The PDK used here is ASAP7 with modified .lib files: the timing, capacitance and power values were changed, while the .lef, .gds and wire RC files are unchanged. All results below are for the modified .lib, and differ from what the original PDK gives.

[src/rtl/mem_arbiter_n.sv]
// mem_arbiter_n: N-port, cacheline-granular arbiter in front of one line adaptor.
// One line transaction is outstanding at a time. The winner is picked round-robin
// (PRIORITY_MODE=0) or by fixed priority with port 0 highest (PRIORITY_MODE=1).
// The winning request is latched, so clients may change their inputs after the grant.
// A one-cycle RELEASE state follows every completion, so a client that still holds
// its request in the completion cycle is not granted again by mistake.
// Optional feature macro: MEM_ARB_RESP_REG_EN. When defined, the response path is
// registered: an extra RESP state drives cli_resp and cli_rdata from flops.
`timescale 1ns/1ps
module mem_arbiter_n #(
    parameter int N_PORTS       = 2,
    parameter int LINE_W        = 256,
    parameter int ADDR_W        = 32,
    parameter int PRIORITY_MODE = 0
) (
    input  logic                             clk,
    input  logic                             reset_n,
    input  logic [N_PORTS-1:0]               cli_read,
    input  logic [N_PORTS-1:0]               cli_write,
    input  logic [N_PORTS-1:0][ADDR_W-1:0]   cli_address,
    input  logic [N_PORTS-1:0][LINE_W-1:0]   cli_wdata,
    output logic [LINE_W-1:0]                cli_rdata,
    output logic [N_PORTS-1:0]               cli_resp,
    output logic                             mem_read,
    output logic                             mem_write,
    output logic [ADDR_W-1:0]                mem_address,
    output logic [LINE_W-1:0]                mem_wdata,
    input  logic [LINE_W-1:0]                mem_rdata,
    input  logic                             mem_resp
);

    // Handshake: a client raises cli_read or cli_write and holds it (with a stable
    // address/line) until its one-cycle cli_resp pulse; towards the adaptor,
    // mem_read/mem_write stay high until and including the cycle mem_resp is seen,
    // and mem_resp is honoured only while a transaction is in flight.

    localparam int IDX_W  = (N_PORTS > 1) ? $clog2(N_PORTS) : 1;
    localparam int SCAN_W = IDX_W + 1;

`ifdef MEM_ARB_RESP_REG_EN
    typedef enum logic [1:0] {
        S_IDLE    = 2'd0,
        S_BUSY    = 2'd1,
        S_RESP    = 2'd2,
        S_RELEASE = 2'd3
    } state_t;
`else
    typedef enum logic [1:0] {
        S_IDLE    = 2'd0,
        S_BUSY    = 2'd1,
        S_RELEASE = 2'd3
    } state_t;
`endif

    state_t             state;
    logic [IDX_W-1:0]   rr_ptr;
    logic [IDX_W-1:0]   win_q;
    logic [IDX_W-1:0]   next_ptr;

    logic [N_PORTS-1:0] req;
    logic               any_req;
    logic [IDX_W-1:0]   win_idx;
    logic               found;
    logic [SCAN_W-1:0]  scan;

`ifdef MEM_ARB_RESP_REG_EN
    logic [N_PORTS-1:0] resp_q;
    logic [LINE_W-1:0]  rdata_q;
`endif

    // Pick this cycle's winner: scan from rr_ptr (round-robin) or from 0 (fixed).
    always_comb begin
        req     = cli_read | cli_write;
        any_req = |req;
        win_idx = '0;
        found   = 1'b0;
        scan    = '0;
        for (int k = 0; k < N_PORTS; k++) begin
            if (PRIORITY_MODE != 0) begin
                scan = SCAN_W'(k);
            end else begin
                scan = {1'b0, rr_ptr} + SCAN_W'(k);
                if (scan >= SCAN_W'(N_PORTS)) begin
                    scan = scan - SCAN_W'(N_PORTS);
                end
            end
            if (!found && req[scan[IDX_W-1:0]]) begin
                found   = 1'b1;
                win_idx = scan[IDX_W-1:0];
            end
        end
    end

    // The port after the current winner, wrapping at N_PORTS.
    assign next_ptr = (win_q == IDX_W'(N_PORTS - 1)) ? '0 : win_q + IDX_W'(1);

    // Arbitration FSM; every adaptor-side output is registered here.
    always_ff @(posedge clk) begin
        if (!reset_n) begin
            state       <= S_IDLE;
            rr_ptr      <= '0;
            win_q       <= '0;
            mem_read    <= 1'b0;
            mem_write   <= 1'b0;
            mem_address <= '0;
            mem_wdata   <= '0;
`ifdef MEM_ARB_RESP_REG_EN
            resp_q      <= '0;
            rdata_q     <= '0;
`endif
        end else begin
            case (state)
                S_IDLE: begin
                    if (any_req) begin
                        // A write wins over a read raised on the same port.
                        win_q       <= win_idx;
                        mem_write   <= cli_write[win_idx];
                        mem_read    <= ~cli_write[win_idx];
                        mem_address <= cli_address[win_idx];
                        mem_wdata   <= cli_wdata[win_idx];
                        state       <= S_BUSY;
                    end
                end
                S_BUSY: begin
                    // Client inputs are ignored here; only the adaptor can end this.
                    if (mem_resp) begin
                        mem_read  <= 1'b0;
                        mem_write <= 1'b0;
                        if (PRIORITY_MODE == 0) begin
                            rr_ptr <= next_ptr;
                        end
`ifdef MEM_ARB_RESP_REG_EN
                        rdata_q         <= mem_rdata;
                        resp_q          <= '0;
                        resp_q[win_q]   <= 1'b1;
                        state           <= S_RESP;
`else
                        state           <= S_RELEASE;
`endif
                    end
                end
`ifdef MEM_ARB_RESP_REG_EN
                S_RESP: begin
                    resp_q <= '0;
                    state  <= S_RELEASE;
                end
`endif
                S_RELEASE: begin
                    state <= S_IDLE;
                end
                default: begin
                    state <= S_IDLE;
                end
            endcase
        end
    end

`ifdef MEM_ARB_RESP_REG_EN
    assign cli_resp  = resp_q;
    assign cli_rdata = rdata_q;
`else
    // Completion passes straight through to the winning port in the mem_resp cycle.
    always_comb begin
        cli_resp = '0;
        if (reset_n && (state == S_BUSY) && mem_resp) begin
            cli_resp[win_q] = 1'b1;
        end
    end
    assign cli_rdata = mem_rdata;
`endif

endmodule

[config.mk]
export PLATFORM = asap7
export DESIGN_NAME = mem_arbiter_n
export DESIGN_NICKNAME = d
export VERILOG_FILES = /design/src/rtl/mem_arbiter_n.sv
export SDC_FILE = /design/constraint.sdc
export NUM_CORES = 1
export LEC_CHECK = 0
export ABC_AREA = 1
export BC_NLDM_LIB_FILES = /design/modified/asap7sc7p5t_AO_RVT_FF_nldm_211120.lib /design/modified/asap7sc7p5t_INVBUF_RVT_FF_nldm_220122.lib /design/modified/asap7sc7p5t_OA_RVT_FF_nldm_211120.lib /design/modified/asap7sc7p5t_SIMPLE_RVT_FF_nldm_211120.lib /design/modified/asap7sc7p5t_SEQ_RVT_FF_nldm_220123.lib
export BUFFER_PORTS_ARGS = -buffer_cell BUFx2_ASAP7_75t_R
export CELL_PAD_IN_SITES_DETAIL_PLACEMENT = 0
export CELL_PAD_IN_SITES_GLOBAL_PLACEMENT = 1
export CORE_AREA = 0.8 0.8 46.3 46.5
export CORNER = BC
export CTS_BUF_LIST = BUFx8_ASAP7_75t_R BUFx16f_ASAP7_75t_R
export CTS_CLUSTER_DIAMETER = 20
export DETAILED_ROUTE_END_ITERATION = 8
export DIE_AREA = 0 0 47.1 47.3
export MAX_ROUTING_LAYER = M5
export PLACE_DENSITY_LB_ADDON = 0.05
export REMOVE_ABC_BUFFERS = 1
export SYNTH_ARGS = -nofsm -noshare
export SYNTH_HDL_FRONTEND = slang
export SYNTH_SLANG_ARGS = --single-unit
[constraint.sdc]
# times in ps, capacitances in fF
create_clock -name clk -period 210 [get_ports clk]
set_input_delay 21 -clock clk [delete_from_list [all_inputs] [get_ports clk]]
set_output_delay 21 -clock clk [all_outputs]
set_load 10 [all_outputs]
[asap7_excerpts/config.mk]
# Excerpt of asap7/config.mk
# The design's config.mk overrides what is set with ?=.
export DONT_USE_CELLS          = *x1p*_ASAP7* *xp*_ASAP7*
export DONT_USE_CELLS          += SDF* ICG*
export IO_PLACER_H             ?= M4
export IO_PLACER_V             ?= M5
export PLACE_DENSITY ?= 0.60
export MIN_ROUTING_LAYER       ?= M2
export MIN_CLK_ROUTING_LAYER   ?= M4
export MAX_ROUTING_LAYER       ?= M7
[asap7_excerpts/tech.lef]
# Excerpt of asap7/lef/asap7_tech_1x_201209.lef
LAYER M1
  TYPE ROUTING ;
  DIRECTION VERTICAL ;
  PITCH 0.036 ;
  WIDTH 0.018 ;
END M1
LAYER M2
  TYPE ROUTING ;
  DIRECTION HORIZONTAL ;
  WIDTH 0.018 ;
  PITCH 0.045 0.036 ;
END M2
LAYER M3
  TYPE ROUTING ;
  DIRECTION VERTICAL ;
  PITCH 0.036 ;
  WIDTH 0.018 ;
END M3
LAYER M4
  TYPE ROUTING ;
  DIRECTION HORIZONTAL ;
  PITCH 0.048 ;
  WIDTH 0.024 ;
END M4
LAYER M5
  TYPE ROUTING ;
  DIRECTION VERTICAL ;
  PITCH 0.048 ;
  WIDTH 0.024 ;
END M5
LAYER M6
  TYPE ROUTING ;
  DIRECTION HORIZONTAL ;
  PITCH 0.064 ;
  WIDTH 0.032 ;
END M6
LAYER M7
  TYPE ROUTING ;
  DIRECTION VERTICAL ;
  PITCH 0.064 ;
  WIDTH 0.032 ;
  TYPE ROUTING ;
  DIRECTION VERTICAL ;
END M7
# Excerpt of asap7/lef/asap7sc7p5t_28_R_1x_220121a.lef
SITE asap7sc7p5t
  CLASS CORE ;
  SIZE 0.054 BY 0.270 ;
END asap7sc7p5t
[asap7_excerpts/setRC.tcl]
# Excerpt of asap7/setRC.tcl
# Resistance in kohm and capacitance in fF, per um of wire. Final timing uses extracted values instead.
set_layer_rc -layer M2 -resistance 4.62311E-02 -capacitance 1.84542E-01
set_layer_rc -layer M3 -resistance 3.63251E-02 -capacitance 1.53955E-01
set_layer_rc -layer M4 -resistance 2.03083E-02 -capacitance 1.89434E-01
set_layer_rc -layer M5 -resistance 1.93005E-02 -capacitance 1.71593E-01
set_layer_rc -layer M6 -resistance 1.18619E-02 -capacitance 1.76146E-01
set_layer_rc -layer M7 -resistance 1.25311E-02 -capacitance 1.47030E-01
set_wire_rc -signal -resistance 3.23151E-02 -capacitance 1.73323E-01
set_wire_rc -clock -resistance 5.13971E-02 -capacitance 1.44549E-01
[asap7_excerpts/modified/cells.lib]
/* Modified .lib (not the original ASAP7 values) */
/* An excerpt, not the whole library; the values are the modified ones that the flow read. Cells:
   for some kinds of gate, the type with the most total area after synthesis (run 1). It also covers
   part of the worst setup path after layout (run 1). Delay tables are given for some arcs of that
   path, cut to the rows and columns near its slews and loads. Where several tables fit an arc's
   edges, the slowest sets its delay; tables that set no delay on this path are left out. Further
   tables are examples, with their first few index points only. All files have the units and
   conditions of the first. Other cells, attributes and tables are omitted. */
/* /design/modified/asap7sc7p5t_AO_RVT_FF_nldm_211120.lib (modified) */
library (asap7sc7p5t_AO_RVT_FF_nldm_211120) {
  delay_model : table_lookup;
  capacitive_load_unit (1,ff);
  leakage_power_unit : "1pW";
  time_unit : "1ps";
  voltage_unit : "1V";
  nom_voltage : 0.77;
  lu_table_template (delay_template_7x7_x1) {
    variable_1 : input_net_transition;
    variable_2 : total_output_net_capacitance;
  }
  power_lut_template (power_template_7x7_x1) {
    variable_1 : input_transition_time;
    variable_2 : total_output_net_capacitance;
  }
  cell (AOI21x1_ASAP7_75t_R) {
    area : 0.11664;
    leakage_power () {
      value : 46.0518;
    }
    pin (Y) {
      direction : output;
      function : "(!A1 * !B) + (!A2 * !B)";
      timing () {
        related_pin : "A1";
        timing_sense : negative_unate;
        timing_type : combinational;
        cell_fall (delay_template_7x7_x1) {
          index_1 ("5, 10");
          index_2 ("0.36, 0.72, 1.44, 2.88");
          values ( \
            "3.25268, 3.70247, 4.61104, 6.32303", \
            "3.99649, 4.53724, 5.45671, 7.1836" \
          );
        }
      }
      internal_power () {
        related_pin : "B";
        when : "(!A1 * !A2)";
        rise_power (power_template_7x7_x1) {
          index_1 ("5, 10, 20");
          index_2 ("0.36, 0.72");
          values ( \
            "0.47096, 0.477894", \
            "0.463034, 0.466881", \
            "0.46919, 0.470566" \
          );
        }
      }
    }
    pin (A1) {
      direction : input;
      capacitance : 1.72331;
    }
    pin (A2) {
      direction : input;
      capacitance : 1.51478;
    }
    pin (B) {
      direction : input;
      capacitance : 1.72585;
    }
  }
}
/* /design/modified/asap7sc7p5t_INVBUF_RVT_FF_nldm_220122.lib (modified) */
library (asap7sc7p5t_INVBUF_RVT_FF_nldm_211120) {
  lu_table_template (delay_template_7x7_x1) {
    variable_1 : input_net_transition;
    variable_2 : total_output_net_capacitance;
  }
  cell (BUFx2_ASAP7_75t_R) {
    area : 0.0729;
    leakage_power () {
      value : 80.8901;
    }
    pin (Y) {
      direction : output;
      function : "A";
      timing () {
        related_pin : "A";
        timing_sense : positive_unate;
        timing_type : combinational;
        cell_rise (delay_template_7x7_x1) {
          index_1 ("10, 20, 40");
          index_2 ("1.44, 2.88");
          values ( \
            "7.90625, 9.17505", \
            "9.40924, 10.6701", \
            "11.4497, 12.7512" \
          );
        }
      }
    }
    pin (A) {
      direction : input;
      capacitance : 0.675139;
    }
  }
  cell (BUFx3_ASAP7_75t_R) {
    area : 0.08748;
    pin (Y) {
      direction : output;
      function : "A";
      timing () {
        related_pin : "A";
        timing_sense : positive_unate;
        timing_type : combinational;
        cell_fall (delay_template_7x7_x1) {
          index_1 ("20, 40, 80");
          index_2 ("23.04, 46.08, 92.16");
          values ( \
            "19.3001, 29.1374, 48.777", \
            "22.0338, 31.8762, 51.4946", \
            "25.8572, 35.7223, 55.2739" \
          );
        }
      }
    }
    pin (A) {
      direction : input;
      capacitance : 0.81141;
    }
  }
  cell (INVx1_ASAP7_75t_R) {
    area : 0.04374;
    leakage_power () {
      value : 18.2651;
    }
    pin (Y) {
      direction : output;
      function : "!A";
    }
    pin (A) {
      direction : input;
      capacitance : 0.923017;
    }
  }
  cell (INVx8_ASAP7_75t_R) {
    area : 0.1458;
    pin (Y) {
      direction : output;
      function : "!A";
      timing () {
        related_pin : "A";
        timing_sense : negative_unate;
        timing_type : combinational;
        cell_fall (delay_template_7x7_x1) {
          index_1 ("20, 40");
          index_2 ("46.08, 92.16, 184.32");
          values ( \
            "20.2202, 33.0958, 58.7222", \
            "25.7285, 38.9167, 64.7524" \
          );
        }
      }
    }
    pin (A) {
      direction : input;
      capacitance : 6.91388;
    }
  }
}
/* /design/modified/asap7sc7p5t_OA_RVT_FF_nldm_211120.lib (modified) */
library (asap7sc7p5t_OA_RVT_FF_nldm_211120) {
  lu_table_template (delay_template_7x7_x1) {
    variable_1 : input_net_transition;
    variable_2 : total_output_net_capacitance;
  }
  cell (OAI21x1_ASAP7_75t_R) {
    area : 0.11664;
    leakage_power () {
      value : 66.8495;
    }
    pin (Y) {
      direction : output;
      function : "(!A1 * !A2) + (!B)";
      timing () {
        related_pin : "B";
        timing_sense : negative_unate;
        timing_type : combinational;
        when : "(!A1 * A2)";
        cell_fall (delay_template_7x7_x1) {
          index_1 ("20, 40, 80");
          index_2 ("2.88, 5.76");
          values ( \
            "11.5774, 16.1023", \
            "14.7114, 20.3826", \
            "18.7038, 26.0321" \
          );
        }
      }
    }
    pin (A1) {
      direction : input;
      capacitance : 1.54901;
    }
    pin (A2) {
      direction : input;
      capacitance : 1.34865;
    }
    pin (B) {
      direction : input;
      capacitance : 1.72361;
    }
  }
}
/* /design/modified/asap7sc7p5t_SIMPLE_RVT_FF_nldm_211120.lib (modified) */
library (asap7sc7p5t_SIMPLE_RVT_FF_nldm_250407) {
  lu_table_template (delay_template_7x7) {
    variable_1 : input_net_transition;
    variable_2 : total_output_net_capacitance;
  }
  power_lut_template (power_template_7x7) {
    variable_1 : input_transition_time;
    variable_2 : total_output_net_capacitance;
  }
  cell (AND2x2_ASAP7_75t_R) {
    area : 0.08748;
    cell_leakage_power : 45.6947;
    leakage_power () {
      value : 45.6947;
    }
    pin (Y) {
      direction : output;
      function : "(A * B)";
      timing () {
        related_pin : "A";
        timing_sense : positive_unate;
        timing_type : combinational;
        cell_rise (delay_template_7x7) {
          index_1 ("5, 10, 20");
          index_2 ("1.44, 2.88");
          values ( \
            "12.6074, 14.7662", \
            "13.4489, 15.6056", \
            "14.9508, 17.1189" \
          );
        }
      }
    }
    pin (A) {
      direction : input;
      capacitance : 0.678632;
    }
    pin (B) {
      direction : input;
      capacitance : 0.692413;
    }
  }
  cell (NAND2x1_ASAP7_75t_R) {
    area : 0.08748;
    cell_leakage_power : 40.8928;
    leakage_power () {
      value : 40.8928;
    }
    pin (Y) {
      direction : output;
      function : "(!A) + (!B)";
      internal_power () {
        related_pin : "B";
        rise_power (power_template_7x7) {
          index_1 ("5, 10");
          index_2 ("0.72, 1.44");
          values ( \
            "0.416977, 0.455891", \
            "0.380308, 0.414069" \
          );
        }
      }
    }
    pin (A) {
      direction : input;
      capacitance : 1.0574;
    }
    pin (B) {
      direction : input;
      capacitance : 1.05894;
    }
  }
  cell (NAND2x2_ASAP7_75t_R) {
    area : 0.1458;
    pin (Y) {
      direction : output;
      function : "(!A) + (!B)";
      timing () {
        related_pin : "B";
        timing_sense : negative_unate;
        timing_type : combinational;
        cell_rise (delay_template_7x7) {
          index_1 ("20, 40");
          index_2 ("5.76, 11.52, 23.04");
          values ( \
            "10.9733, 15.8949, 25.5873", \
            "14.4574, 20.2258, 29.9652" \
          );
        }
      }
    }
    pin (A) {
      direction : input;
      capacitance : 2.05711;
    }
    pin (B) {
      direction : input;
      capacitance : 2.17732;
    }
  }
  cell (NOR2x1_ASAP7_75t_R) {
    area : 0.08748;
    cell_leakage_power : 26.1476;
    leakage_power () {
      value : 26.1476;
    }
    pin (Y) {
      direction : output;
      function : "(!A * !B)";
      timing () {
        related_pin : "A";
        timing_sense : negative_unate;
        timing_type : combinational;
        cell_rise (delay_template_7x7) {
          index_1 ("5, 10, 20");
          index_2 ("0.72, 1.44");
          values ( \
            "4.25595, 5.44087", \
            "5.02041, 6.24315", \
            "6.00528, 7.46313" \
          );
        }
      }
    }
    pin (A) {
      direction : input;
      capacitance : 1.29643;
    }
    pin (B) {
      direction : input;
      capacitance : 1.31399;
    }
  }
}
/* /design/modified/asap7sc7p5t_SEQ_RVT_FF_nldm_220123.lib (modified) */
library (asap7sc7p5t_SEQ_RVT_FF_nldm_220123) {
  lu_table_template (delay_template_7x7) {
    variable_1 : input_net_transition;
    variable_2 : total_output_net_capacitance;
  }
  power_lut_template (passive_power_template_7x1) {
    variable_1 : input_transition_time;
  }
  cell (DFFHQNx1_ASAP7_75t_R) {
    area : 0.2916;
    leakage_power () {
      value : 79.8699;
    }
    pin (QN) {
      direction : output;
      function : "IQN";
      timing () {
        related_pin : "CLK";
        timing_sense : non_unate;
        timing_type : rising_edge;
        cell_rise (delay_template_7x7) {
          index_1 ("5, 10, 20");
          index_2 ("2.88, 5.76");
          values ( \
            "39.1303, 47.5175", \
            "40.5464, 48.9526", \
            "42.937, 51.3257" \
          );
        }
      }
    }
    pin (CLK) {
      direction : input;
      capacitance : 0.495909;
      internal_power () {
        when : "(!D * !QN)";
        fall_power (passive_power_template_7x1) {
          index_1 ("5, 10, 20");
          values ( \
            "0.978117, 0.970222, 0.963195" \
          );
        }
      }
    }
    pin (D) {
      direction : input;
      capacitance : 0.590282;
    }
    ff (IQN,IQNN) {
      clocked_on : "CLK";
      next_state : "!D";
    }
  }
}
The following results are with the modified .lib, not the original.
# ---- Word-level counts from Yosys, hierarchy flattened
# Index checks and enable logic that the tools add are counted.
dict set report op_classes {
  n_eq_ne 3
  n_lt_le_gt_ge 7
  bitwise_logic 2
  n_addsub 4
  reduce_logical 12
  muxes 27
}
# cell n
set ops {}
lappend ops {{$mux 256} 2}
lappend ops {{$mux 32} 2}
lappend ops {{$mux 1} 16}
lappend ops {{$lt 1x2->1 const B} 4}
lappend ops {{$mux 2} 3}
lappend ops {{$reduce_and 2->1} 3}
lappend ops {{$logic_and 1x1->1} 4}
lappend ops {{$ne 2x2->1 const B} 2}
lappend ops {{$pmux 1 s2} 2}
lappend ops {{$pmux 2 s2} 1}
lappend ops {{$reduce_and 3->1} 1}
lappend ops {{$add 1x1->2 const B} 1}
lappend ops {{$eq 2x1->1 const B} 1}
lappend ops {{$ge 1x2->1 const B} 1}
lappend ops {{$ge 2x2->1 const B} 1}
lappend ops {{$logic_not 2->1} 1}
lappend ops {{$or 2x2->2} 1}
lappend ops {{$reduce_bool 2->1} 1}
lappend ops {{$reduce_or 2->1} 1}
lappend ops {{$sub 1x1->1 const B} 2}
lappend ops {{$add 1x1->1 const B} 1}
lappend ops {{$demux 1 s1} 1}
lappend ops {{$ge 1x1->1 const B} 1}
lappend ops {{$logic_not 1->1} 1}
lappend ops {{$not 1->1} 1}
dict set report word_totals {
  input_bits 839
  ff_bits 294
}

# ---- Logic depth before layout (Yosys ltp)
# Gate-level depths: netlist (run 1).
dict set report logic_depth {
  word_depth 13
  depth_mapped 8
  mapped_depth_nobuf 6
}

# ---- Least setup slack after synthesis (run 1)
# Ideal clock, no wire load.
dict set report synth_path {
  kind {register to register}
  start {reg rr_ptr}
  end {reg mem_wdata[223]}
  arrival_ps 115.5
  required_time_ps 196.2
  path_buffers 3
  path_slack_ps 80.8
  stages_incl_launch_ff 8
  path_cell_list {DFFHQNx1 OAI21x1 NAND2x2 BUFx3 BUFx5 BUFx3 AOI21x1 AOI21x1}
}
dict set report synth_between {
  elab_chain_len 10
}
# item line
set synth_lines {}
lappend synth_lines {{start: declaration} 56} ;# logic [IDX_W-1:0] rr_ptr;
lappend synth_lines {{start signal: assignment} 130} ;# rr_ptr <= next_ptr;
lappend synth_lines {{$ge 1x2->1 / $sub 1x1->1 (equally long branches)} {83, 84}}
lappend synth_lines {{$mux 1} 83} ;# if (scan >= SCAN_W'(N_PORTS)) begin
lappend synth_lines {{$mux 1 (not written as such) (2 in a row)} 87} ;# if (!found && req[scan[IDX_W-1:0]]) begin
lappend synth_lines {{$mux 1} 87}
lappend synth_lines {{$logic_not 1->1} 87}
lappend synth_lines {{$logic_and 1x1->1} 87}
lappend synth_lines {{$mux 1 (*)} 87}
lappend synth_lines {{$mux 256 (not written as such) (*) (2 in a row)} 120} ;# mem_wdata <= cli_wdata[win_idx];
lappend synth_lines {{end signal: assignment} 120}
lappend synth_lines {{end: declaration} 27} ;# output logic [LINE_W-1:0] mem_wdata,
# Every way passes the cells marked *; elsewhere a longest branch is shown, timed or not. The select of a mux whose other input is x is not followed.
# A chain may end at the register's enable or synchronous reset.

# ---- Worst setup path after layout (run 1)
dict set report layout_path {
  start {reg rr_ptr}
  end {reg mem_wdata[95]}
}
# The elaborated chain is that of the path after synthesis.

# ---- Cells and area after synthesis (run 1), for the excerpt's cell types
# cell_type n area_um2
set synth_cells_by_type {}
lappend synth_cells_by_type {DFFHQNx1 294 85.730}
lappend synth_cells_by_type {AOI21x1 581 67.768}
lappend synth_cells_by_type {NAND2x1 291 25.457}
lappend synth_cells_by_type {BUFx2 332 24.203}
lappend synth_cells_by_type {INVx1 296 12.947}
lappend synth_cells_by_type {BUFx3 59 5.161}
lappend synth_cells_by_type {NOR2x1 6 0.525}
lappend synth_cells_by_type {OAI21x1 2 0.233}
lappend synth_cells_by_type {AND2x2 2 0.175}
lappend synth_cells_by_type {NAND2x2 1 0.146}
lappend synth_cells_by_type {{types not in the excerpt (10)} 322 32.280}
lappend synth_cells_by_type {{all cells} 2186 254.625}

# ---- Cell delays on the worst setup path of the routed design (run 1)
# Extracted parasitics: loads include the wires, and delays are computed at the effective capacitance, not at the whole load.
dict set report layout_launch {
  kind {register to register}
  launch_clk_at_ps 39.0
}
# cell_type arc edges input_wire_delay_ps input_transition_ps fanout load_fF cell_delay_ps t_out_ps
set layout_path_arcs {}
lappend layout_path_arcs {DFFHQNx1 {CLK -> QN} {rise -> rise} 0.0 8.3 3 4.87 45.7 84.7}
lappend layout_path_arcs {OAI21x1 {B -> Y} {rise -> fall} 0.4 35.5 2 3.88 15.8 100.9}
lappend layout_path_arcs {NAND2x2 {B -> Y} {fall -> rise} 0.2 21.0 9 17.24 19.9 121.0}
lappend layout_path_arcs {INVx8 {A -> Y} {rise -> fall} 2.0 38.4 28 50.00 18.9 141.9}
lappend layout_path_arcs {BUFx3 {A -> Y} {fall -> fall} 15.9 64.2 22 29.82 20.6 178.5}
lappend layout_path_arcs {NAND2x1 {B -> Y} {fall -> rise} 13.3 51.2 1 0.74 9.3 201.1}
lappend layout_path_arcs {BUFx2 {A -> Y} {rise -> rise} 0.1 10.1 1 1.84 8.2 209.3}
lappend layout_path_arcs {AOI21x1 {A1 -> Y} {rise -> fall} 0.2 5.0 1 0.77 3.7 213.3}
lappend layout_path_arcs {BUFx2 {A -> Y} {fall -> fall} 0.1 5.5 1 0.65 6.8 220.1}
dict set report layout_capture {
  arrival_ps 220.2
  required_time_ps 241.8
  path_slack_ps 21.6
}

The following results are with the modified .lib, not the original.
==> flow_metrics.env, run 1 <==
export IMPL_status="complete, but fails checks"
export IMPL_violations="negative hold slack"
export IMPL_diodes=0
export IMPL_cts_sinks=294
export IMPL_holdPathStages=4
export IMPL_drv_cap=0
export IMPL_synth_compound_area_share_pct=36.76
export IMPL_fin_crit_sh_pct=89.71
export IMPL_wl_m3_um=5551
export IMPL_overflow=0
export IMPL_clock_latency_ps=39
export IMPL_row_count=169
export IMPL_finish_utilization_pct=20.13
export IMPL_die_y_um=47.30
export IMPL_skew_ps=5.399
export IMPL_grt_pass1_wl_um=27190
export IMPL_cts_buffers=20
export IMPL_postCtsResizedCells=0
export IMPL_synth_main_ff_cell="DFFHQNx1"
export IMPL_core_mm2=0.002075
export IMPL_grt_max_degree=41
export IMPL_wl_um=22660
export IMPL_vias=29730
export IMPL_path_class="register to register"
export IMPL_cp_max_fo=28
export IMPL_reg2reg_from="rr_ptr"
export IMPL_finalMaxSlewViolations=0
export IMPL_place_congestion=0.7610
export IMPL_worst_pin_slew_ps=138.9
export IMPL_clkPwrFrac_pct=20.8
export IMPL_synth_common_cells="AOI21x1 (581), BUFx2 (332), INVx1 (296)"
export IMPL_min_delay_start="cli_wdata[99]"
export IMPL_place_port_buffers=874
export IMPL_cp_data_required_time_ps=242
export IMPL_tritoncts="built"
export IMPL_yosysTopAreaCell="DFFHQNx1"
export IMPL_design_die_area_mm2=0.002228
export IMPL_route_m4_wl_um=7499
export IMPL_min_to="mem_wdata[99]"
export IMPL_synth_area_leaders="DFFHQNx1 (34%), AOI21x1 (27%), NAND2x1 (10%)"
export IMPL_path_clk_slew_ps=9
export IMPL_finalSetupViolCount=0
export IMPL_synth_cell_types=20
export IMPL_relSlewSlack_pct=56.60
export IMPL_rsz0062_at_grt="no"
export IMPL_ys_async_sr_fraction_pct=0
export IMPL_whs_ps=-12.69
export IMPL_power_mw=10.86
export IMPL_io_pins=1387
export IMPL_synth_seq_cells=294
export IMPL_vias_per_cell=6.427
export IMPL_r2r_end="mem_wdata[95]"
export IMPL_drive_gt1_share_pct=57.89
export IMPL_worstRegToRegCells=8
export IMPL_finalNetCount=5028
export IMPL_initial_core_util_pct=12.27
export IMPL_synth_top_area_share_pct=33.67
export IMPL_synthCells=2186
export IMPL_die_x_um=47.10
export IMPL_ant_nets=0
export IMPL_synth_fa_ha_area_share_pct=0
export IMPL_min_path_type="input port to register"
export IMPL_hold_violations=195
export IMPL_fin_ws_ps=21.62
export IMPL_yosys_area_share_simple_pct=10.51
export IMPL_critPathLaunchType="register"
export IMPL_ys_seq_area_share_pct=33.67
export IMPL_p_per_area_mw_per_mm2=26000
export IMPL_layout_min_cycle_time_ps=188.4
export IMPL_wl_m2_um=6986
export IMPL_htree_num_levels=1
export IMPL_place_ws_ps=34.05
export IMPL_synth_avg_cell_area_um2=0.1165
export IMPL_synth_most_common_cell="AOI21x1"
export IMPL_p_seq_share_pct=33.0
export IMPL_r2r_setup_slack_ps=22
export IMPL_cp_arrival_ps=220
export IMPL_wl_per_cell_um=4.899
export IMPL_netlist_area_um2=254.6
export IMPL_swShare_pct=36.08
export IMPL_power_switching_mw=3.917
export IMPL_dp_hpwl_um=19220
export IMPL_synth_comb_area_leader="compound AO/OA/AOI/OAI gates"
export IMPL_synth_xor_area_share_pct=0
export IMPL_fmaxAchievable_mhz=5308
export IMPL_power_internal_mw=6.940
export IMPL_ys_warn_count=1
export IMPL_drc=0
export IMPL_first_global_vias=24290
export IMPL_grt_usage_pct=15.16
export IMPL_dr_pass1_iters=4
export IMPL_dr_first_iter_drc_count=296
export IMPL_combPwrFrac_pct=46.2
export IMPL_ctsLongestPathBuffers=3
export IMPL_root_buffer="BUFx16f"
export IMPL_p_leak_nw=173.1
export IMPL_cp_end_kind="register"
export IMPL_peakVddDrop_v=0.01027
export IMPL_area_delta_synth_final_pct=64.01
-- per-layer routing --
metal | GRT usage (%) | vias to the layer above | share of wire (%)
M1 | - | 10739 | -
M2 | 19.26 | 15200 | 31
M5 | 8.389 | 0 | 12
M4 | 21.83 | 1282 | 33
M3 | 11.56 | 2509 | 24
M6 | - | 0 | 0
M7 | - | - | 0
-- kinds of logic (layout without fill, tap and decap cells) --
| kind of cell | after synthesis | after routing |
|---|---|---|
| and+or+nand+nor | 303 | 303 |
| AOI/OAI and AO/OA | 875 | 875 |
| DFF | 294 | 294 |
| buffers and inverters | 714 | 2731 |
-- stage by stage --
step | hold WS (ps) | cell area [um2] | setup TNS [ps] | instances
detailed placement | 28.15 | 306.6 | 0 | 3174
floorplan | 19.65 | 219.2 | -285792 | 1771
finish | -12.69 | 417.6 | 0 | 4626
CTS | -31.51 | 361.3 | 0 | 3854
global placement | 28.04 | 306.6 | 0 | 3174
global route | -20.41 | 417.6 | 0 | 4626
-- sequential cells by signal, indices dropped and copies added, names as in the netlist --
name and cells:
mem_address 32, state 2, mem_read 1, rr_ptr 1, mem_write 1, win_q 1, mem_wdata 256
-- worst max-delay path: stages, from the launching register on --
cell and delay (ps):
DFFHQNx1 46, OAI21x1 16, NAND2x2 20, INVx8 19, BUFx3 21, NAND2x1 9
BUFx2 8, AOI21x1 4, BUFx2 7
-- cell usage in the layout, fill, tap and decap left out, types with 2 or more instances in the layout --
master	instances
AO21x1	290
BUFx3	73
DFFHQNx1	294
INVx2	5
AND2x2	2
NOR2x2	2
NAND2x1	291
AOI21x1	581
BUFx16f	22
BUFx6f	33
INVx3	2
OAI21x1	2
NOR2x1	6
BUFx2	2290
INVx1	304
-- final cells by class --
type | instances | area (um2)
tap | 423 | 12.33
clock inverter | 14 | 0.6998
fill | 9940 | 1657
sequential | 294 | 85.73
multi-input combinational | 1178 | 120.4
inverter | 299 | 13.30
clock buffer | 22 | 7.057
timing repair buffer | 2396 | 178.1
-- how the worst max path moves through the flow --
stage	end	slack (ps)	start
after global routing	mem_wdata[95]	8	rr_ptr
final	mem_wdata[95]	22	rr_ptr
after CTS	cli_resp[1]	26	state[1]
after floorplan	mem_address[0]	-976	rr_ptr
after detailed placement	mem_wdata[18]	34	rr_ptr
after global placement	mem_wdata[18]	34	rr_ptr
-- power by group through the flow --
stage                     registers, mW  logic (mW)  clock network [mW]
after global routing               3.59        5.21                2.38
after floorplan                    3.44        4.45                   0
after CTS                          3.59        4.46                2.32
final                              3.58        5.02                2.26
after detailed placement           3.64        3.90                   0
after global placement             3.64        3.91                   0
-- repair_timing --
action,CTS,global route
setup buffers,0,0
hold endpoints to repair,294,292
hold buffers,644,772
Power figures use the tool's default switching activity.
==> inputs of run 2 (changes only) <==
--- a/config.mk
+++ b/config.mk
@@ -19,6 +19,7 @@
 export MAX_ROUTING_LAYER = M5
 export PLACE_DENSITY_LB_ADDON = 0.05
 export REMOVE_ABC_BUFFERS = 1
+export SETUP_SLACK_MARGIN = 50.0
 export SYNTH_ARGS = -nofsm -noshare
 export SYNTH_HDL_FRONTEND = slang
 export SYNTH_SLANG_ARGS = --single-unit
The following results are with the modified .lib, not the original.
==> run 2 against run 1 <==
Against the previous run: clock-buffer cell count unchanged; the flow still finishes with violations (negative hold slack); worst setup slack better by 32 ps; critical path depth down 2; critical path type is now register to output port; maximum frequency up 21%; via count up 0.44%; worst hold slack worse by 4.5 ps; wire length up 0.34%; design area up 1.8%; critical endpoint is now cli_resp[1]; combinational power down 1%; flip-flop and latch count unchanged; largest cell class unchanged; die area unchanged; non-clock buffer count up 48.
==> flow_metrics.env, run 2 (synthesis gave the netlist of run 1 again) <==
export IMPL_drv_cap=0
export IMPL_wl_per_cell_um=4.864
export IMPL_wl_um=22740
export IMPL_min_path_type="input port to register"
export IMPL_holdPathStages=3
export IMPL_vias=29862
export IMPL_initial_core_util_pct=12.27
export IMPL_r2r_end="mem_wdata[125]"
export IMPL_cts_sinks=294
export IMPL_finalSetupViolCount=0
export IMPL_place_port_buffers=874
export IMPL_htree_num_levels=1
export IMPL_core_mm2=0.002075
export IMPL_largest_reg_flops=256
export IMPL_hold_violations=119
export IMPL_dr_pass1_iters=4
export IMPL_tritoncts="built"
export IMPL_crit_path_max_incr_delay_ps=35
export IMPL_rsz0062_at_grt="yes"
export IMPL_p_leak_nw=183.0
export IMPL_min_delay_start="cli_wdata[92]"
export IMPL_io_pins=1387
export IMPL_root_buffer="BUFx16f"
export IMPL_p_per_area_mw_per_mm2=25380
export IMPL_final_cell_mix="BUFx2 (2288), AOI21x1 (581), INVx1 (304)"
export IMPL_reg_top3="mem_wdata x256, mem_address x32, state x2"
export IMPL_fin_ws_ps=53.98
export IMPL_cp_data_required_time_ps=189
export IMPL_fin_crit_sh_pct=74.30
export IMPL_crit_slowest_cell="DFFHQNx1"
export IMPL_grt_pass1_wl_um=27140
export IMPL_area_delta_synth_final_pct=66.97
export IMPL_cp_max_fo=4
export IMPL_worst_pin_slew_ps=96.77
export IMPL_dp_hpwl_um=19220
export IMPL_reg2reg_from="state[1]"
export IMPL_whs_ps=-17.16
export IMPL_cp_end_kind="output port"
export IMPL_finalNetCount=5077
export IMPL_violations="negative hold slack"
export IMPL_dr_first_iter_drc_count=333
export IMPL_cts_buffers=20
export IMPL_path_clk_slew_ps=9
export IMPL_worstRegToRegCells=10
export IMPL_place_congestion=0.7610
export IMPL_startpoint="state[1]"
export IMPL_overflow=0
export IMPL_r2r_setup_slack_ps=55
export IMPL_ant_nets=0
export IMPL_critical_path_top_delay_family="simple AND/OR/NAND/NOR gates"
export IMPL_critPathLaunchType="register"
export IMPL_use_m3_pct=11.59
export IMPL_min_to="mem_wdata[92]"
export IMPL_ctsLongestPathBuffers=3
export IMPL_drive_gt1_share_pct=58.47
export IMPL_peakVddDrop_v=0.01044
export IMPL_placed_cell_area_um2=306.6
export IMPL_stdcell_area_um2=425.2
export IMPL_globalRoutem2Util_pct=19.33
export IMPL_fmaxAchievable_mhz=6409
export IMPL_grt_util_m4_pct=21.75
export IMPL_vias_per_cell=6.388
export IMPL_layout_min_cycle_time_ps=156.0
export IMPL_cp_buffers_inverters=2
export IMPL_power_mw=10.79
export IMPL_busiest_layer="M4"
export IMPL_die_x_um=47.10
export IMPL_diodes=0
export IMPL_cp_arrival_ps=135
export IMPL_row_count=169
export IMPL_status="complete, but fails checks"
export IMPL_largest_register="mem_wdata"
export IMPL_finalMaxSlewViolations=0
export IMPL_grt_usage_pct=15.13
export IMPL_place_ws_ps=34.05
export IMPL_final_common_cell="BUFx2"
export IMPL_design_die_area_mm2=0.002228
export IMPL_first_global_vias=24330
export IMPL_crit_path_cell_trace="INVx1, NOR2x1, NAND2x2, NOR2x2, AND2x2, BUFx4f"
export IMPL_clock_latency_ps=39
export IMPL_die_y_um=47.30
export IMPL_relSlewSlack_pct=69.76
export IMPL_path_class="register to output port"
export IMPL_skew_ps=5.716
export IMPL_drc=0
export IMPL_grt_max_degree=41
-- run 2: cell types whose count changed in the layout (fill, tap and decap cells not counted), moves of 4 or more --
cell | previous run | this run
BUFx8 | 0 | 4
BUFx16f | 22 | 26
BUFx12f | 0 | 6
BUFx6f | 33 | 39
BUFx3 | 73 | 96
BUFx4f | 0 | 6
-- run 2: worst max-delay path by stage --
stage,to,depth (start not counted)
2_1_floorplan,mem_address[0],5
3_3_place_gp,mem_wdata[18],6
3_5_place_dp,mem_wdata[18],6
4_1_cts,cli_resp[1],6
5_1_grt,cli_resp[0],6
6_report,cli_resp[1],6
-- run 2: layout make-up --
class / count / area [um2]
Clock buffer: 22 / 7.057
Clock inverter: 14 / 0.6998
Fill cell: 9902 / 1650
Inverter: 299 / 13.30
Multi-Input combinational cell: 1178 / 120.6
Sequential cell: 294 / 85.75
Tap cell: 423 / 12.33
Timing Repair Buffer: 2444 / 185.3
Timing Repair inverter: 1 / 0.08748
-- run 2: worst register-to-register path: stages, from the launching register on --
cell	delay, ps
DFFHQNx1	37
BUFx3	8
NAND2x1	5
AOI21x1	15
INVx6	8
BUFx3	9
BUFx3	13
BUFx6f	10
AO21x1	29
AOI21x1	5
BUFx2	7
-- run 2: repair_timing --
action / 4_1_cts / 5_1_grt
pin swaps: 2 / 12
endpoints found under the setup margin: 171 / 196
setup buffers: 11 / 22
cloned: 1 / 6
resized for setup: 7 / 65
hold buffers: 645 / 780
hold endpoints to repair: 294 / 291
-- run 2: where the power goes --
part | internal, mW | switching (mW)
sequential | 3.37 | 0.207
combinational | 2.22 | 2.73
clock | 1.29 | 0.972
total | 6.88 | 3.91
-- run 2: per-stage QoR --
step | utilization (%) | instances | TNS, ps | hold WS [ps]
5_1_grt | 20.49 | 4675 | 0 | -25.09
2_1_floorplan | - | 1771 | -285792 | 19.65
3_5_place_dp | 14.78 | 3174 | 0 | 28.15
3_3_place_gp | 14.78 | 3174 | 0 | 28.04
4_1_cts | 17.49 | 3867 | 0 | -37.74
6_report | 20.49 | 4675 | 0 | -17.16
-- run 2: routing by layer --
metal  routed length, um  part of all wire [%]
M4                  7454                    33
M5                  2554                    11
M2                  7094                    31
M7                     0                     0
M3                  5637                    25
M6                     0                     0
==> inputs of run 3 (changes only) <==
--- a/config.mk
+++ b/config.mk
@@ -5,7 +5,7 @@
 export SDC_FILE = /design/constraint.sdc
 export NUM_CORES = 1
 export LEC_CHECK = 0
-export ABC_AREA = 1
+export ABC_AREA = 0
 export BC_NLDM_LIB_FILES = /design/modified/asap7sc7p5t_AO_RVT_FF_nldm_211120.lib /design/modified/asap7sc7p5t_INVBUF_RVT_FF_nldm_220122.lib /design/modified/asap7sc7p5t_OA_RVT_FF_nldm_211120.lib /design/modified/asap7sc7p5t_SIMPLE_RVT_FF_nldm_211120.lib /design/modified/asap7sc7p5t_SEQ_RVT_FF_nldm_220123.lib
 export BUFFER_PORTS_ARGS = -buffer_cell BUFx2_ASAP7_75t_R
 export CELL_PAD_IN_SITES_DETAIL_PLACEMENT = 0
==> constraint.sdc (replaced) <==
# times in ps, capacitances in fF
create_clock -name clk -period 140 [get_ports clk]
set_input_delay 14 -clock clk [delete_from_list [all_inputs] [get_ports clk]]
set_output_delay 14 -clock clk [all_outputs]
set_load 10 [all_outputs]
The following results are with the modified .lib, not the original.
==> run 3 against run 2 <==
Against the previous run: the flow finishes with violations (negative setup slack); critical endpoint is now mem_wdata[20]; combinational power up 52%; worst hold slack better by 20 ps; critical path type is now register to register; non-clock buffer count down 46; clock skew up 0.53 ps; cell count down 1.1%.
==> flow_metrics.env, run 3 <==
export IMPL_largest_reg_flops=256
export IMPL_design_die_area_mm2=0.002228
export IMPL_synth_avg_cell_area_um2=0.1098
export IMPL_synth_most_common_cell="OA21x2"
export IMPL_grt_pass1_wl_um=28250
export IMPL_root_buffer="BUFx16f"
export IMPL_finalNetCount=5025
export IMPL_largest_register="mem_wdata"
export IMPL_ctsLongestPathBuffers=3
export IMPL_cp_data_required_time_ps=166
export IMPL_status="complete, but fails checks"
export IMPL_fin_crit_sh_pct=107.2
export IMPL_seqCellArea_um2=85.73
export IMPL_clock_latency_ps=40
export IMPL_critPathLaunchType="register"
export IMPL_io_pins=1387
export IMPL_finalSetupViolCount=153
export IMPL_fin_ws_ps=-10.11
export IMPL_grt_usage_pct=15.70
export IMPL_drc=0
export IMPL_final_common_cell="BUFx2"
export IMPL_synth_top_area_share_pct=35.29
export IMPL_fillers=9414
export IMPL_synth_cell_types=16
export IMPL_crit_path_cell_trace="OAI21x1, BUFx3, BUFx3, BUFx6f, BUFx6f, BUFx6f, BUFx12f, BUFx6f, BUFx6f, AND3x1, AO21x1, OA21x2"
export IMPL_dp_hpwl_um=19560
export IMPL_p_leak_nw=228.7
export IMPL_violations="negative setup slack"
export IMPL_rsz0062_at_grt="yes"
export IMPL_die_x_um=47.10
export IMPL_ys_async_sr_fraction_pct=0
export IMPL_cp_max_fo=6
export IMPL_cp_end_kind="register"
export IMPL_crit_slowest_cell="DFFHQNx1"
export IMPL_htree_num_levels=1
export IMPL_dr_pass1_iters=4
export IMPL_diodes=0
export IMPL_netlist_area_um2=242.9
export IMPL_min_path_type="input port to register"
export IMPL_path_clk_slew_ps=14
export IMPL_fmaxAchievable_mhz=6662
export IMPL_first_global_vias=25537
export IMPL_vias_per_cell=6.552
export IMPL_place_port_buffers=874
export IMPL_ant_nets=0
export IMPL_path_class="register to register"
export IMPL_multi_input_area_um2=112.6
export IMPL_layout_min_cycle_time_ps=150.1
export IMPL_drv_cap=0
export IMPL_overflow=0
export IMPL_relSlewSlack_pct=73.03
export IMPL_synth_main_ff_cell="DFFHQNx1"
export IMPL_synthCells=2212
export IMPL_vias=30292
export IMPL_synth_seq_cells=294
export IMPL_ys_warn_count=1
export IMPL_row_count=169
export IMPL_power_mw=16.01
export IMPL_core_mm2=0.002075
export IMPL_reg_top3="mem_wdata x256, mem_address x32, state x2"
export IMPL_synth_common_cells="OA21x2 (576), BUFx2 (446), INVx1 (296)"
export IMPL_final_cell_mix="BUFx2 (1788), OA21x2 (576), BUFx3 (337)"
export IMPL_die_y_um=47.30
export IMPL_crit_top_cell="BUFx6f"
export IMPL_r2r_setup_slack_ps=-10
export IMPL_tritoncts="built"
export IMPL_yosysTopAreaCell="DFFHQNx1"
export IMPL_initial_core_util_pct=11.71
export IMPL_finalMaxSlewViolations=0
export IMPL_area_delta_synth_final_pct=82.21
export IMPL_wl_per_cell_um=5.124
export IMPL_skew_ps=6.245
export IMPL_synth_area_leaders="DFFHQNx1 (35%), OA21x2 (24%), BUFx2 (13%)"
export IMPL_cp_arrival_ps=176
export IMPL_crit_path_max_incr_delay_ps=39
export IMPL_grt_max_degree=34
export IMPL_cts_sinks=294
export IMPL_drive_gt1_share_pct=72.29
export IMPL_peakVddDrop_v=0.01019
export IMPL_setup_tns_ps=-515.6
export IMPL_p_per_area_mw_per_mm2=36180
export IMPL_ys_seq_area_share_pct=35.29
export IMPL_place_congestion=0.7584
export IMPL_wl_um=23690
export IMPL_dr_first_iter_drc_count=342
export IMPL_worst_pin_slew_ps=86.31
export IMPL_hold_violations=0
export IMPL_cts_buffers=20
-- run 3: critical path: cells and delay by family (launching register included) --
kind                   cells  cell delay, ps
buffers and inverters      8              52
DFF                        1              39
AOI/OAI and AO/OA          3              29
and+or+nand+nor            1              15
-- run 3: worst paths after layout --
kind | endpoint | start | depth (start not counted)
worst max-delay path | mem_wdata[20] | rr_ptr | 12
worst min-delay path | mem_wdata[167] | cli_wdata[167] | 5
worst max register to register | mem_wdata[20] | rr_ptr | 12
worst min register to register | mem_write | mem_write | 3
-- run 3: logic make-up (layout without fill, tap and decap cells) --
logic type / count (synthesis) / count (layout) / share of synthesized area [%]
buffers and inverters: 742 / 2730 / 18.72
AO/OA/AOI/OAI: 872 / 872 / 34.93
flip-flops: 294 / 294 / 35.29
AND/OR/NAND/NOR: 304 / 304 / 11.06
-- run 3: cell type report --
type	instances	share of cell area, %
Timing Repair Buffer	2398	47.63
Multi-Input combinational cell	1176	25.43
Sequential cell	294	19.37
Inverter	296	2.928
Tap cell	423	2.787
Clock buffer	23	1.667
Clock inverter	13	0.1878
-- run 3: stage by stage --
step,utilization (%),hold slack (ps),std cells,cell area (um2),setup slack [ps]
final,21.33,2.388,4623,442.6,-10.11
after floorplan,-,15.15,1766,210.4,-885.1
after global placement,14.77,27.77,3234,306.4,-11.32
after global routing,21.33,-3.844,4623,442.6,-21.89
after CTS,19.09,-24.48,4108,396.1,-22.61
after detailed placement,14.77,27.73,3234,306.4,-10.72
-- run 3: routing by layer --
layer  share of wire (%)  track usage [%]  wire length, um  vias to the layer above
M7                     0                -                0                        -
M6                     0                -                0                        0
M5                    11            7.976             2613                        0
M4                    31            21.25             7307                     1285
M3                    26            12.93             6100                     2366
M2                    32            20.67             7668                    15611
M1                     -                -                -                    11030
-- run 3: power by group --
part           total [mW]  internal [mW]  switching (mW)  leakage (nW)
sequential           5.00           4.88           0.122          25.0
combinational        7.53           4.18            3.36           196
clock                3.48           2.03            1.44          7.26
-- run 3: what timing repair did --
action,CTS,global route
pin swaps,249,155
setup buffers,111,87
endpoints found under the hold margin,292,273
endpoints found under the setup margin,584,584
hold buffers,685,416
gates resized for setup,381,228
gates cloned,42,12
